<file path="src/rtl/aca_csu_vl_adder.sv">
// Pipelined carry-select approximate adder with speculative block carries and an optional exact-fix cycle.
// Define ACA_ERR_STATS_EN to add saturating err_cnt/fix_cnt delivery counters.
module aca_csu_vl_adder #(
   parameter int unsigned WIDTH = 32,
   parameter int unsigned BLK   = 8
) (
   input  logic             clk,
   input  logic             rst,
   input  logic             in_valid,
   output logic             in_ready,
   input  logic [WIDTH-1:0] in_a,
   input  logic [WIDTH-1:0] in_b,
   input  logic             approx_mode,
   output logic             out_valid,
   input  logic             out_ready,
   output logic [WIDTH:0]   out_sum,
   output logic             out_err,
   output logic             out_fixed
`ifdef ACA_ERR_STATS_EN
   ,
   output logic [15:0]      err_cnt,
   output logic [15:0]      fix_cnt
`endif
);

   localparam int unsigned NBLK = WIDTH / BLK;

   typedef enum logic [1:0] {IDLE, EVAL, FIX, OUT} state_t;

   state_t           state_q;
   logic [WIDTH-1:0] a_q;
   logic [WIDTH-1:0] b_q;
   logic             mode_q;
   logic             valid_q;
   logic             err_q;
   logic             fixed_q;
   logic [WIDTH:0]   sum_q;

   logic [NBLK-2:0]  gen;
   logic [NBLK-2:0]  prop;
   logic [BLK:0]     blk_raw;
   logic [BLK:0]     blk_sum;
   logic             spec_c;
   logic             chain_c;
   logic             spec_err;
   logic [WIDTH:0]   apx_sum;
   logic [WIDTH:0]   exact_sum;

   // Speculative sum: each block takes the previous block's carry-out computed with cin=0.
   always_comb begin
      gen       = '0;
      prop      = '0;
      blk_raw   = '0;
      blk_sum   = '0;
      spec_c    = 1'b0;
      chain_c   = 1'b0;
      spec_err  = 1'b0;
      apx_sum   = '0;
      for (int unsigned k = 0; k < NBLK; k++) begin
         blk_raw = {1'b0, a_q[k*BLK +: BLK]} + {1'b0, b_q[k*BLK +: BLK]};
         blk_sum = blk_raw + (BLK+1)'(spec_c);
         apx_sum[k*BLK +: BLK] = blk_sum[BLK-1:0];
         spec_c  = blk_raw[BLK];
      end
      apx_sum[WIDTH] = blk_sum[BLK];
      for (int unsigned k = 0; k < NBLK - 1; k++) begin
         gen[k]  = (({1'b0, a_q[k*BLK +: BLK]} + {1'b0, b_q[k*BLK +: BLK]}) >> BLK) != '0;
         prop[k] = &(a_q[k*BLK +: BLK] ^ b_q[k*BLK +: BLK]);
      end
      // A speculated carry is wrong only where a fully-propagating block receives a true carry.
      for (int unsigned k = 1; k < NBLK; k++) begin
         spec_err = spec_err | (prop[k-1] & chain_c);
         chain_c  = gen[k-1] | (prop[k-1] & chain_c);
      end
      exact_sum = {1'b0, a_q} + {1'b0, b_q};
   end

   assign in_ready  = (state_q == IDLE) || ((state_q == OUT) && out_ready);
   assign out_valid = valid_q;
   assign out_sum   = sum_q;
   assign out_err   = err_q;
   assign out_fixed = fixed_q;

   always_ff @(posedge clk or posedge rst) begin
      if (rst) begin
         state_q <= IDLE;
         a_q     <= '0;
         b_q     <= '0;
         mode_q  <= 1'b0;
         valid_q <= 1'b0;
         err_q   <= 1'b0;
         fixed_q <= 1'b0;
         sum_q   <= '0;
      end else begin
         case (state_q)
            IDLE: begin
               if (in_valid) begin
                  a_q     <= in_a;
                  b_q     <= in_b;
                  mode_q  <= approx_mode;
                  state_q <= EVAL;
               end
            end
            EVAL: begin
               if (!spec_err || mode_q) begin
                  sum_q   <= apx_sum;
                  err_q   <= spec_err;
                  fixed_q <= 1'b0;
                  valid_q <= 1'b1;
                  state_q <= OUT;
               end else begin
                  state_q <= FIX;
               end
            end
            FIX: begin
               sum_q   <= exact_sum;
               err_q   <= 1'b0;
               fixed_q <= 1'b1;
               valid_q <= 1'b1;
               state_q <= OUT;
            end
            OUT: begin
               if (out_ready) begin
                  valid_q <= 1'b0;
                  if (in_valid) begin
                     a_q     <= in_a;
                     b_q     <= in_b;
                     mode_q  <= approx_mode;
                     state_q <= EVAL;
                  end else begin
                     state_q <= IDLE;
                  end
               end
            end
            default: state_q <= IDLE;
         endcase
      end
   end

`ifdef ACA_ERR_STATS_EN
   logic [15:0] err_cnt_q;
   logic [15:0] err_cnt_d;
   logic [15:0] fix_cnt_q;
   logic [15:0] fix_cnt_d;

   // Saturating counts of delivered inexact / corrected results.
   always_comb begin
      err_cnt_d = err_cnt_q;
      fix_cnt_d = fix_cnt_q;
      if (valid_q && out_ready) begin
         if (err_q && (err_cnt_q != 16'hFFFF)) err_cnt_d = err_cnt_q + 16'd1;
         if (fixed_q && (fix_cnt_q != 16'hFFFF)) fix_cnt_d = fix_cnt_q + 16'd1;
      end
   end

   always_ff @(posedge clk or posedge rst) begin
      if (rst) begin
         err_cnt_q <= '0;
         fix_cnt_q <= '0;
      end else begin
         err_cnt_q <= err_cnt_d;
         fix_cnt_q <= fix_cnt_d;
      end
   end

   assign err_cnt = err_cnt_q;
   assign fix_cnt = fix_cnt_q;
`endif

endmodule

</file>
<file path="config.mk">
export PLATFORM = ihp-sg13g2
export DESIGN_NAME = aca_csu_vl_adder
export DESIGN_NICKNAME = d
export VERILOG_FILES = /design/src/rtl/aca_csu_vl_adder.sv
export SDC_FILE = /design/constraint.sdc
export NUM_CORES = 1
export LEC_CHECK = 0
export BUFFER_PORTS_ARGS = -buffer_cell sg13g2_buf_2
export CAP_MARGIN = 20
export CORE_UTILIZATION = 25
export CTS_BUF_LIST = sg13g2_buf_4
export CTS_CLUSTER_SIZE = 8
export DETAILED_ROUTE_END_ITERATION = 10
export HOLD_SLACK_MARGIN = 0.1
export PLACE_DENSITY = 0.42
export SLEW_MARGIN = 20
export SYNTH_ARGS = -nofsm -noshare
export SYNTH_HDL_FRONTEND = slang
export SYNTH_SLANG_ARGS = --single-unit
</file>
<file path="constraint.sdc">
create_clock -name clk -period 4.4 [get_ports clk]
set_clock_uncertainty 0.1 [all_clocks]
set_input_delay 0 -clock clk [delete_from_list [all_inputs] [get_ports clk]]
set_output_delay 0 -clock clk [all_outputs]
set_load 0.005 [all_outputs]
</file>
* Yosys cells after proc, flatten, opt, wreduce, memory -nomap -nowiden
Cells that the tools add are included.
** Word-level totals
- Register bits :: 103
- Word-level logic and storage cells :: 65
** Cells by class
- $add $sub $neg :: 8
- Eq/ne operators :: 6
- Muxes and demuxes :: 23
- Bitwise operators :: 6
- Reductions and logical operators :: 14
** Operators with widths (count)
- two-way mux 32 bit :: 4
- case mux 32 bit (2 select lines) :: 2
- case mux 33 bit (2 select lines) :: 1
- adder 8 x 8 -> 9 bit :: 4
- adder 32 x 32 -> 33 bit :: 1
- two-way mux 33 bit :: 1
- adder 8 x 1 -> 8 bit :: 2
- AND reduction 8 bit :: 2
- bitwise XOR 8 bit :: 2
- adder 9 x 1 -> 9 bit :: 1
- two-way mux 1 bit :: 8
- case mux 2 bit (4 select lines) :: 1
- inequality test 2 bit, second input constant :: 3
- case mux 1 bit (2 select lines) :: 3
- AND reduction 2 bit :: 3
- == test 2 bit, second input constant :: 2
- two-way mux 2 bit :: 2
- nonzero test 2 bit :: 2
- case mux 1 bit (3 select lines) :: 1
- AND reduction 3 bit :: 1
- nonzero test 3 bit :: 1
- bitwise AND 1 bit :: 2
- == test 2 x 1 -> 1 bit, second input constant :: 1
- logical NOT 2 bit :: 1
- other kinds (4) :: 6

* Longest topological paths before layout
Gate-level depths: netlist of the first run.
- Depth in word-level cells :: 10
- Mapped depth :: 14
- Mapped depth without buffers :: 12

* Least setup slack after synthesis of the first run
No wires, ideal clock.
- Path type :: reg-to-reg
- Start point :: register b_q[2]
- End point :: register sum_q[31] (netlist: out_sum[31])
- Setup time :: 124 ps
- Arrival time :: 1880 ps
- Required time :: 4176 ps
- Path slack :: 2296 ps
- Cell stages (with the launch flop) :: 14
- Buffers on the path :: 1
- Cells stage by stage :: dfrbpq_1 buf_16 nand2_1 a221oi_1 nor3_2 a221oi_1 o21ai_1 a221oi_1 a221oi_1 a221oi_1 nor4_2 o21ai_1 a221oi_1 a21oi_1
** Between the ends
- Word-level cells in the longest chain between the ends :: 9
- Elaborated cells between the ends (all ways) :: 11
- Classes of those cells :: add/sub: 2; eq/ne: 1; mux: 1; bitwise: 4; reduce/logical: 3
** Ends and longest elaborated chain
- start, declared :: RTL line 32 : logic [WIDTH-1:0] b_q;
- start signal, assigned :: RTL line 99 : b_q <= in_b;
- start signal, assigned :: RTL line 127 : b_q <= in_b;
- adder 8 x 8 -> 9 bit :: RTL line 67 : gen[k] = (({1'b0, a_q[k*BLK +: BLK]} + {1'b0, b_q[k*BLK +: BLK]}) >> BLK) != '0;
- bitwise AND 1 bit :: RTL line 72, 73
- bitwise OR 1 bit :: RTL line 73 : chain_c = gen[k-1] | (prop[k-1] & chain_c);
- bitwise AND 1 bit
- bitwise OR 1 bit :: RTL line 72 : spec_err = spec_err | (prop[k-1] & chain_c);
- logical NOT 1 bit :: RTL line 105 : if (!spec_err || mode_q) begin
- logical OR 1 bit :: RTL line 105
- inequality test 2 bit (no source line)
- AND reduction 2 bit (no source line)
- end signal, assigned :: RTL line 106 : sum_q <= apx_sum;
- end signal, assigned :: RTL line 116 : sum_q <= exact_sum;
- end, declared :: RTL line 37 : logic [WIDTH:0] sum_q;
Parallel ways exist; a longest one is shown, timed or not.
A chain may end at the register's enable or synchronous reset.

* Worst setup path after layout of the first run
- Start point :: register a_q[2]
- End point :: register sum_q[31] (netlist: out_sum[31])
** Between the ends
- Word-level cells in the longest chain between the ends :: 9
- Elaborated cells between the ends (all ways) :: 11
- Classes of those cells :: add/sub: 2; eq/ne: 1; mux: 1; bitwise: 4; reduce/logical: 3
** Ends and longest elaborated chain
- start, declared :: RTL line 31 : logic [WIDTH-1:0] a_q;
- start signal, assigned :: RTL line 98 : a_q <= in_a;
- start signal, assigned :: RTL line 126 : a_q <= in_a;
- adder 8 x 8 -> 9 bit :: RTL line 67
- bitwise AND 1 bit :: RTL line 72, 73
- bitwise OR 1 bit :: RTL line 73
- bitwise AND 1 bit
- bitwise OR 1 bit :: RTL line 72
- logical NOT 1 bit :: RTL line 105
- logical OR 1 bit :: RTL line 105
- inequality test 2 bit (no source line)
- AND reduction 2 bit (no source line)
Parallel ways exist; a longest one is shown, timed or not.

==> results.cfg, run 1 <==
[yosys]
ys_warn_count = 1
ys_top_cells_by_area = dfrbpq_1 47%, mux2_1 12%, xnor2_1 6.5%, nor2_1 4.5%, a21oi_1 4.1%
ys_ff_latch = 103
synth_nets = 701
synth_area_sq_um = 10750
synth_top_cell_by_area = dfrbpq_1
synth_area_per_cell_sq_um = 17.01
ys_types = 30
synth_top_cell_area_share_pct = 46.94
synthCells = 632
seq_area_frac_synth_pct = 46.94

[placement]
pre_cts_ws_ns = 1.600
gp_congestion = 0.4802
dp_hpwl_microns = 18490
io_buffer_count = 105
placed_area_sq_um = 11520

[setup_path]
critPathCaptureType = register
rr_startpoint = a_q[2]$_DFFE_PP0P_
worstPathMaxFanout = 8
setup.worst_path.class = register to register
critPathLaunchType = register
r2r_end = out_sum[31]$_DFFE_PP0P_
worst_ep_required_time_ns = 4.48
worstRegToRegCells = 12
reg2reg_slack_ns = 1.62
arrival_ns = 2.87

[timing]
drv_fanout = 1
clock.fmax_mhz = 359.5
relSlewSlack_pct = 82.92
holdWs_ns = 0.1398
drv_slew = 0
period_needed_ns = 2.782
grt_setup_unrepaired = no
hold_violations = 0
setup_violations = 0
setup_tns_ns = 0
tightest_slew_ns = 0.4282
fin_crit_sh_pct = 63.23
setup_slack_ns = 1.618

[die]
num_io_pins = 106
die-area_sq_um = 58740
taps = 0
core_area_sq_um = 42230
start_util_pct = 25.46
num_rows = 54
dieWidth_microns = 242.4
die_h_microns = 242.4

[cts]
worstSkewPairLatency_ns = 0.31
ctsResizeCount = 0
cts_buffers = 17
clk_path_buf_depth = 2
cts_num_sinks = 103
cts_setup_buffers = 0
root_buffer = buf_4
clk_pin_slew_worst_paths_ns = 0.06
cts_tree = done
cts_max_level = 4

[run_status]
outcome = finished, violations left
violations = max-fanout violations

[detailed_routing]
final_antenna_net_count = 0
post_drt_wl_per_cell_microns = 28.02
wl_metal3_microns = 10470
drc = 0
drt_iter0_drc = 164
drtPass1Iterations = 4
wl_metal4_microns = 138
wl_metal2_microns = 12630
vias_per_cell = 5.886
vias = 4885
wl_microns = 23250

[final_layout]
final_nets = 892
drive_gt1_share_pct = 15.30
diodes = 0
final_common_cell = buf_2
area.growth.synth_to_final_pct = 21.74
final_cell_mix = 106 x buf_2, 103 x dfrbpq_1, 78 x dlygate4sd3_1, 71 x mux2_1, 67 x nor2_1
design_area_sq_um = 13090

[grt]
grt.overflow.total = 0
grt_util_all_layers_pct = 5.324
antenna_found_initial = 0
grt_pass1_vias = 5239
grt_pass1_wl_microns = 35460
grt_max_degree = 17

[hold_path]
hp-start = in_a[5]
min_to = a_q[5]$_DFFE_PP0P_
min_path_cells = 3
hp-class = input port to register

[flow_run]
drv_cap = 0
sequential cells by signal, indices dropped and copies added, names as in the netlist:
name and count:
a_q 32, out_err 1, out_fixed 1, out_valid 1, b_q 32, mode_q 1
out_sum 33, state_q 2
critical path, stage by stage (launching register included):
cell and delay [ns]:
dfrbpq_1 0.27, nand2_1 0.10, a221oi_1 0.19, nor3_2 0.12, a221oi_1 0.30, o21ai_1 0.21
a221oi_1 0.42, a221oi_1 0.23, a221oi_1 0.21, nor4_2 0.11, o21ai_1 0.18, a221oi_1 0.13
a21oi_1 0.10
layer usage:
layer	part of all wire, %	vias up	global-route usage, %
Metal5	0.073	-	0
Metal2	54	2213	12.82
Metal3	45	37	8.846
Metal4	0.59	2	0
Metal1	-	2633	-
kinds of logic after synthesis:
kind of cell | count (synthesis) | synth area share [%]
AOI/OAI and AO/OA | 136 | 12.94
xor gates and xnor gates | 62 | 8.372
DFF | 103 | 46.94
muxes | 72 | 12.17
buffers and inverters | 79 | 5.823
and+or+nand+nor | 180 | 13.76
stage by stage:
step | util [%] | instances
2_1_floorplan | - | 632
3_3_place_gp | 27.28 | 726
3_5_place_dp | 27.28 | 726
4_1_cts | 30.72 | 823
5_1_grt | 30.99 | 830
6_report | 30.99 | 830
cells in the mapped netlist:
cell	instances
and4_1	1
or2_2	1
mux2_1	71
nor3_2	1
buf_4	1
a21oi_1	48
nor2b_1	10
xor2_1	14
buf_8	3
nand2b_1	5
nand3_1	11
a22oi_1	15
nor3_1	18
and2_1	8
nand2_1	40
nor2_1	67
dfrbpq_1	103
inv_1	30
a21o_1	12
nor4_2	1
buf_2	7
nand4_1	1
nor4_1	6
or2_1	10
a221oi_1	16
o21ai_1	45
buf_1	37
buf_16	1
mux2_2	1
xnor2_1	48
layout make-up:
cell class / count / area (sq um)
clock buffers: 17 / 246.8
clock inverters: 9 / 48.99
fillers: 2816 / 29140
inverters: 30 / 163.3
multi-input cells: 450 / 5079
flip-flops and latches: 103 / 5046
repair buffers: 221 / 2504
repair_timing:
action                                  4_1_cts  5_1_grt
endpoints found under the setup margin        0        0
hold buffers                                 71        7
hold endpoints to repair                     69        7
worst max-delay path by stage:
stage	from	end	slack [ns]
2_1_floorplan	b_q[2]$_DFFE_PP0P_	out_sum[31]$_DFFE_PP0P_	2.30
5_1_grt	a_q[2]$_DFFE_PP0P_	out_sum[31]$_DFFE_PP0P_	1.30
3_3_place_gp	b_q[2]$_DFFE_PP0P_	out_sum[31]$_DFFE_PP0P_	1.69
4_1_cts	a_q[2]$_DFFE_PP0P_	out_sum[31]$_DFFE_PP0P_	1.57
6_report	a_q[2]$_DFFE_PP0P_	out_sum[31]$_DFFE_PP0P_	1.62
3_5_place_dp	a_q[2]$_DFFE_PP0P_	out_sum[31]$_DFFE_PP0P_	1.60
Power of run 1 is not shown: default switching activity piles up to over one toggle a cycle in this logic, so the estimate is an artifact.
==> run 2, diff against run 1 <==
Clock period 4.4 ns to 2.7 ns, I/O delays scaled along.
==> run 2 against run 1 <==
The run still ends with max-fanout violations unresolved; maximum frequency up 13%; global-route usage is 0.081 points higher; die area is the same; routed wire length rose by 1.6%; non-clock buffer count up 17; cell count up 2.0%; flip-flop and latch count did not move.
==> results.cfg, run 2 (same netlist as run 1, synthesis figures left out) <==
[run_status]
outcome = finished, violations left
violations = max-fanout violations

[detailed_routing]
wl_microns = 23630
post_drt_wl_per_cell_microns = 27.90
vias_per_cell = 5.858
vias = 4962
final_antenna_net_count = 0
drc = 0
drtPass1Iterations = 4
drt_iter0_drc = 155

[setup_path]
worst_ep_required_time_ns = 2.79
critPathCaptureType = register
worstPathMaxFanout = 8
r2r_end = out_sum[31]$_DFFE_PP0P_
rr_startpoint = b_q[2]$_DFFE_PP0P_
arrival_ns = 2.56
critPathLaunchType = register
worstRegToRegCells = 13
reg2reg_slack_ns = 0.24
setup.worst_path.class = register to register

[cts]
cts_num_sinks = 103
clk_path_buf_depth = 2
cts_max_level = 4
clk_pin_slew_worst_paths_ns = 0.06
cts_buffers = 17
root_buffer = buf_4
worstSkewPairLatency_ns = 0.31
cts_tree = done

[die]
dieWidth_microns = 242.4
die_h_microns = 242.4
num_io_pins = 106
die-area_sq_um = 58740
start_util_pct = 25.46
num_rows = 54
taps = 0
core_area_sq_um = 42230

[hold_path]
min_path_cells = 3
hp-start = in_b[15]
hp-class = input port to register
min_to = b_q[15]$_DFFE_PP0P_

[final_layout]
largest_reg_flops = 33
utilization_pct = 31.44
final_cell_mix = 107 x buf_2, 103 x dfrbpq_1, 84 x dlygate4sd3_1, 71 x mux2_1, 67 x nor2_1
area.growth.synth_to_final_pct = 23.51
diodes = 0
final_nets = 909
final_common_cell = buf_2
design_area_sq_um = 13280
drive_gt1_share_pct = 15.23

[timing]
relSlewSlack_pct = 87.59
period_needed_ns = 2.463
drv_fanout = 1
grt_setup_unrepaired = no
fin_crit_sh_pct = 91.21
setup_violations = 0
holdWs_ns = 0.1407
hold_violations = 0
clock.fmax_mhz = 406.1
tightest_slew_ns = 0.3113
drv_slew = 0
setup_tns_ns = 0

[grt]
grt_pass1_wl_microns = 35710
grt.overflow.total = 0
grt_max_degree = 17
grt_util_all_layers_pct = 5.405
grt_pass1_vias = 5245
antenna_found_initial = 0

[placement]
placed_area_sq_um = 11580
io_buffer_count = 105
gp_congestion = 0.4806
dp_hpwl_microns = 18920

[flow_run]
drv_cap = 0
[run 2: worst max path at each step]
stage | start | end | slack (ns) | depth (start not counted)
6_report | b_q[2]$_DFFE_PP0P_ | out_sum[31]$_DFFE_PP0P_ | 0.24 | 13
5_1_grt | b_q[2]$_DFFE_PP0P_ | out_sum[31]$_DFFE_PP0P_ | 0.006 | 12
4_1_cts | a_q[2]$_DFFE_PP0P_ | out_sum[31]$_DFFE_PP0P_ | 0.10 | 12
3_5_place_dp | a_q[2]$_DFFE_PP0P_ | out_sum[31]$_DFFE_PP0P_ | 0.16 | 12
3_3_place_gp | a_q[1]$_DFFE_PP0P_ | out_sum[31]$_DFFE_PP0P_ | 0.29 | 12
2_1_floorplan | b_q[2]$_DFFE_PP0P_ | out_sum[31]$_DFFE_PP0P_ | 0.60 | 13
[run 2: worst max-delay path: stages (launching register included)]
cell	delay (ns)
dfrbpq_1	0.27
nand2_1	0.08
a221oi_1	0.19
nor3_2	0.11
a221oi_1	0.28
o21ai_1	0.16
a221oi_1	0.24
a221oi_1	0.12
buf_2	0.11
a221oi_1	0.19
nor4_2	0.11
o21ai_1	0.17
a221oi_1	0.12
a21oi_1	0.09
[run 2: area by class of cell]
type	instances	area, sq um
Fill cell	2819	28950
Inverter	30	163.3
Multi-Input combinational cell	450	5089
Sequential cell	103	5046
Clock buffer	17	246.8
Timing Repair Buffer	238	2684
Clock inverter	9	48.99
[run 2: stage by stage]
stage / setup WS [ns] / cells
5_1_grt: 0.005505 / 847
6_report: 0.2374 / 847
2_1_floorplan: 0.5964 / 632
3_3_place_gp: 0.2934 / 735
3_5_place_dp: 0.1618 / 735
4_1_cts: 0.1023 / 830
[run 2: layer usage]
metal	up-vias	routed length (microns)	global-route usage [%]
Metal1	2673	-	-
Metal2	2222	12750	13.14
Metal3	67	10590	8.870
Metal4	0	290	0.01488
Metal5	-	0	0
[run 2: timing repair]
action | 4_1_cts | 5_1_grt
hold buffers | 69 | 15
endpoints found under the hold margin | 69 | 15
setup endpoints to repair | 0 | 2
gates resized for setup | 0 | 1
setup buffers | 0 | 2
Power of run 2 is left out for the same reason.
==> run 3, diff against run 2 <==
Clock period 2.7 ns to 2.4 ns, I/O delays scaled along.
==> run 3 against run 2 <==
The flow still finishes with violations (max-fanout violations); non-clock buffer count up 10; maximum frequency up 10%; die area unchanged; global-route usage about the same; flip-flop and latch count unchanged; routed wire length up 1.9%; worst setup slack worse by 0.068 ns; via count up 0.85%; core utilization up 0.19 points; largest cell class unchanged.
==> results.cfg, run 3 (same netlist as run 1, synthesis figures left out) <==
[setup_path]
setup.worst_path.class = register to register
worst_ep_required_time_ns = 2.48
worstPathCellList = a22oi_1 > a221oi_1 > nor3_2 > buf_1 > or2_2 > a21oi_1 > and4_1 > or2_1 > a21o_1 > o21ai_1 > buf_2 > buf_4 > buf_2 > nor2_1 > a21oi_1
cp_slowest_cell = dfrbpq_2
max_stage_delay_ns = 0.21
critPathLaunchType = register
rr_startpoint = b_q[1]$_DFFE_PP0P_
worst-path-buf-inv = 4
arrival_ns = 2.31
r2r_end = out_sum[8]$_DFFE_PP0P_
crit_family = compound AO/OA/AOI/OAI gates
critPathCaptureType = register
reg2reg_slack_ns = 0.17
worstPathMaxFanout = 8
worstRegToRegCells = 15

[die]
start_util_pct = 25.46
taps = 0
die-area_sq_um = 58740
die_h_microns = 242.4
num_io_pins = 106
num_rows = 54
core_area_sq_um = 42230
dieWidth_microns = 242.4

[detailed_routing]
drtPass1Iterations = 4
wl_microns = 24080
wl_metal4_microns = 120
vias_per_cell = 5.839
top_layer_used = Metal4
vias = 5004
wl_metal3_microns = 10510
drt_iter0_drc = 200
drc = 0
wl_metal2_microns = 13450
final_antenna_net_count = 0
post_drt_wl_per_cell_microns = 28.09

[cts]
cts_max_level = 4
clk_path_buf_depth = 2
worstSkewPairLatency_ns = 0.31
clk_pin_slew_worst_paths_ns = 0.06
cts_tree = done
root_buffer = buf_4
cts_num_sinks = 103
cts_buffers = 17

[final_layout]
final_nets = 919
drive_gt1_share_pct = 18.90
diodes = 0
final_cell_mix = 116 x buf_2, 88 x dfrbpq_1, 73 x dlygate4sd3_1, 71 x mux2_1, 66 x nor2_1
utilization_pct = 31.63
largest_reg_flops = 33
area.growth.synth_to_final_pct = 24.25
final_common_cell = buf_2

[timing]
clock.fmax_mhz = 448.2
hold_violations = 0
setup_violations = 0
tightest_slew_ns = 0.3501
grt_setup_unrepaired = yes
relSlewSlack_pct = 86.04
drv_fanout = 1
drv_slew = 0
period_needed_ns = 2.231
fin_crit_sh_pct = 92.96

[placement]
io_buffer_count = 105
gp_congestion = 0.4776
dp_hpwl_microns = 19300

[hold_path]
min_to = a_q[20]$_DFFE_PP0P_
hp-class = input port to register
min_path_cells = 3
hp-start = in_a[20]

[grt]
grt_max_degree = 17
antenna_found_initial = 0
grt.overflow.total = 0
grt_util_all_layers_pct = 5.451
grt_pass1_wl_microns = 36400
grt_pass1_vias = 5221

[run_status]
outcome = finished, violations left
violations = max-fanout violations

[flow_run]
drv_cap = 0
## run 3: cell types whose count changed in the layout (fill, tap and decap cells not counted), sizes merged
| cell | previous run | this run |
|---|---|---|
| dlygate4sd3 | 84 | 73 |
| buf | 171 | 192 |
## run 3: per-stage QoR
stage / setup WS [ns] / setup TNS (ns) / instance area, sq um / instances / hold WS, ns
2_1_floorplan: 0.2964 / 0 / 10750 / 632 / 0.005965
3_3_place_gp: -0.09562 / -0.1711 / 11670 / 744 / 0.09311
3_5_place_dp: -0.09952 / -0.1562 / 11670 / 744 / 0.09364
4_1_cts: 0.01116 / 0 / 13130 / 841 / 0.1182
5_1_grt: -0.02452 / -0.04175 / 13360 / 857 / 0.1000
6_report: 0.1690 / 0 / 13360 / 857 / 0.1443
## run 3: repair_timing
| item | in CTS | in global routing |
|---|---|---|
| hold buffers | 70 | 3 |
| setup endpoints to repair | 4 | 18 |
| gates resized for setup | 1 | 24 |
| pin swaps | 2 | 19 |
| hold endpoints to repair | 71 | 3 |
| setup buffers | 1 | 13 |
## run 3: final cells by class
type,count,area (sq um)
Fill cell,2814,28870
Multi-Input combinational cell,450,5137
Sequential cell,103,5073
Timing Repair Buffer,248,2687
Clock buffer,17,246.8
Inverter,30,165.1
Clock inverter,9,48.99
## run 3: worst max-delay path by stage
stage | slack [ns] | startpoint | endpoint | depth (start not counted)
global route | -0.02 | a_q[19]$_DFFE_PP0P_ | out_sum[32]$_DFFE_PP0P_ | 14
finish | 0.17 | b_q[1]$_DFFE_PP0P_ | out_sum[8]$_DFFE_PP0P_ | 15
detailed placement | -0.1 | b_q[2]$_DFFE_PP0P_ | out_sum[31]$_DFFE_PP0P_ | 12
floorplan | 0.30 | b_q[2]$_DFFE_PP0P_ | out_sum[31]$_DFFE_PP0P_ | 13
global placement | -0.1 | b_q[2]$_DFFE_PP0P_ | out_sum[31]$_DFFE_PP0P_ | 12
CTS | 0.01 | b_q[2]$_DFFE_PP0P_ | out_sum[31]$_DFFE_PP0P_ | 12
## run 3: worst min-delay path, cell delays in order
cell	delay, ns
dlygate4sd3_1	0.34
buf_2	0.07
mux2_1	0.08
## run 3: layer usage
metal,global-route usage [%],vias to the layer above
Metal1,-,2691
Metal2,13.55,2281
Metal3,8.718,32
Metal4,0,0
Metal5,0,-
Power of run 3 is left out for the same reason.
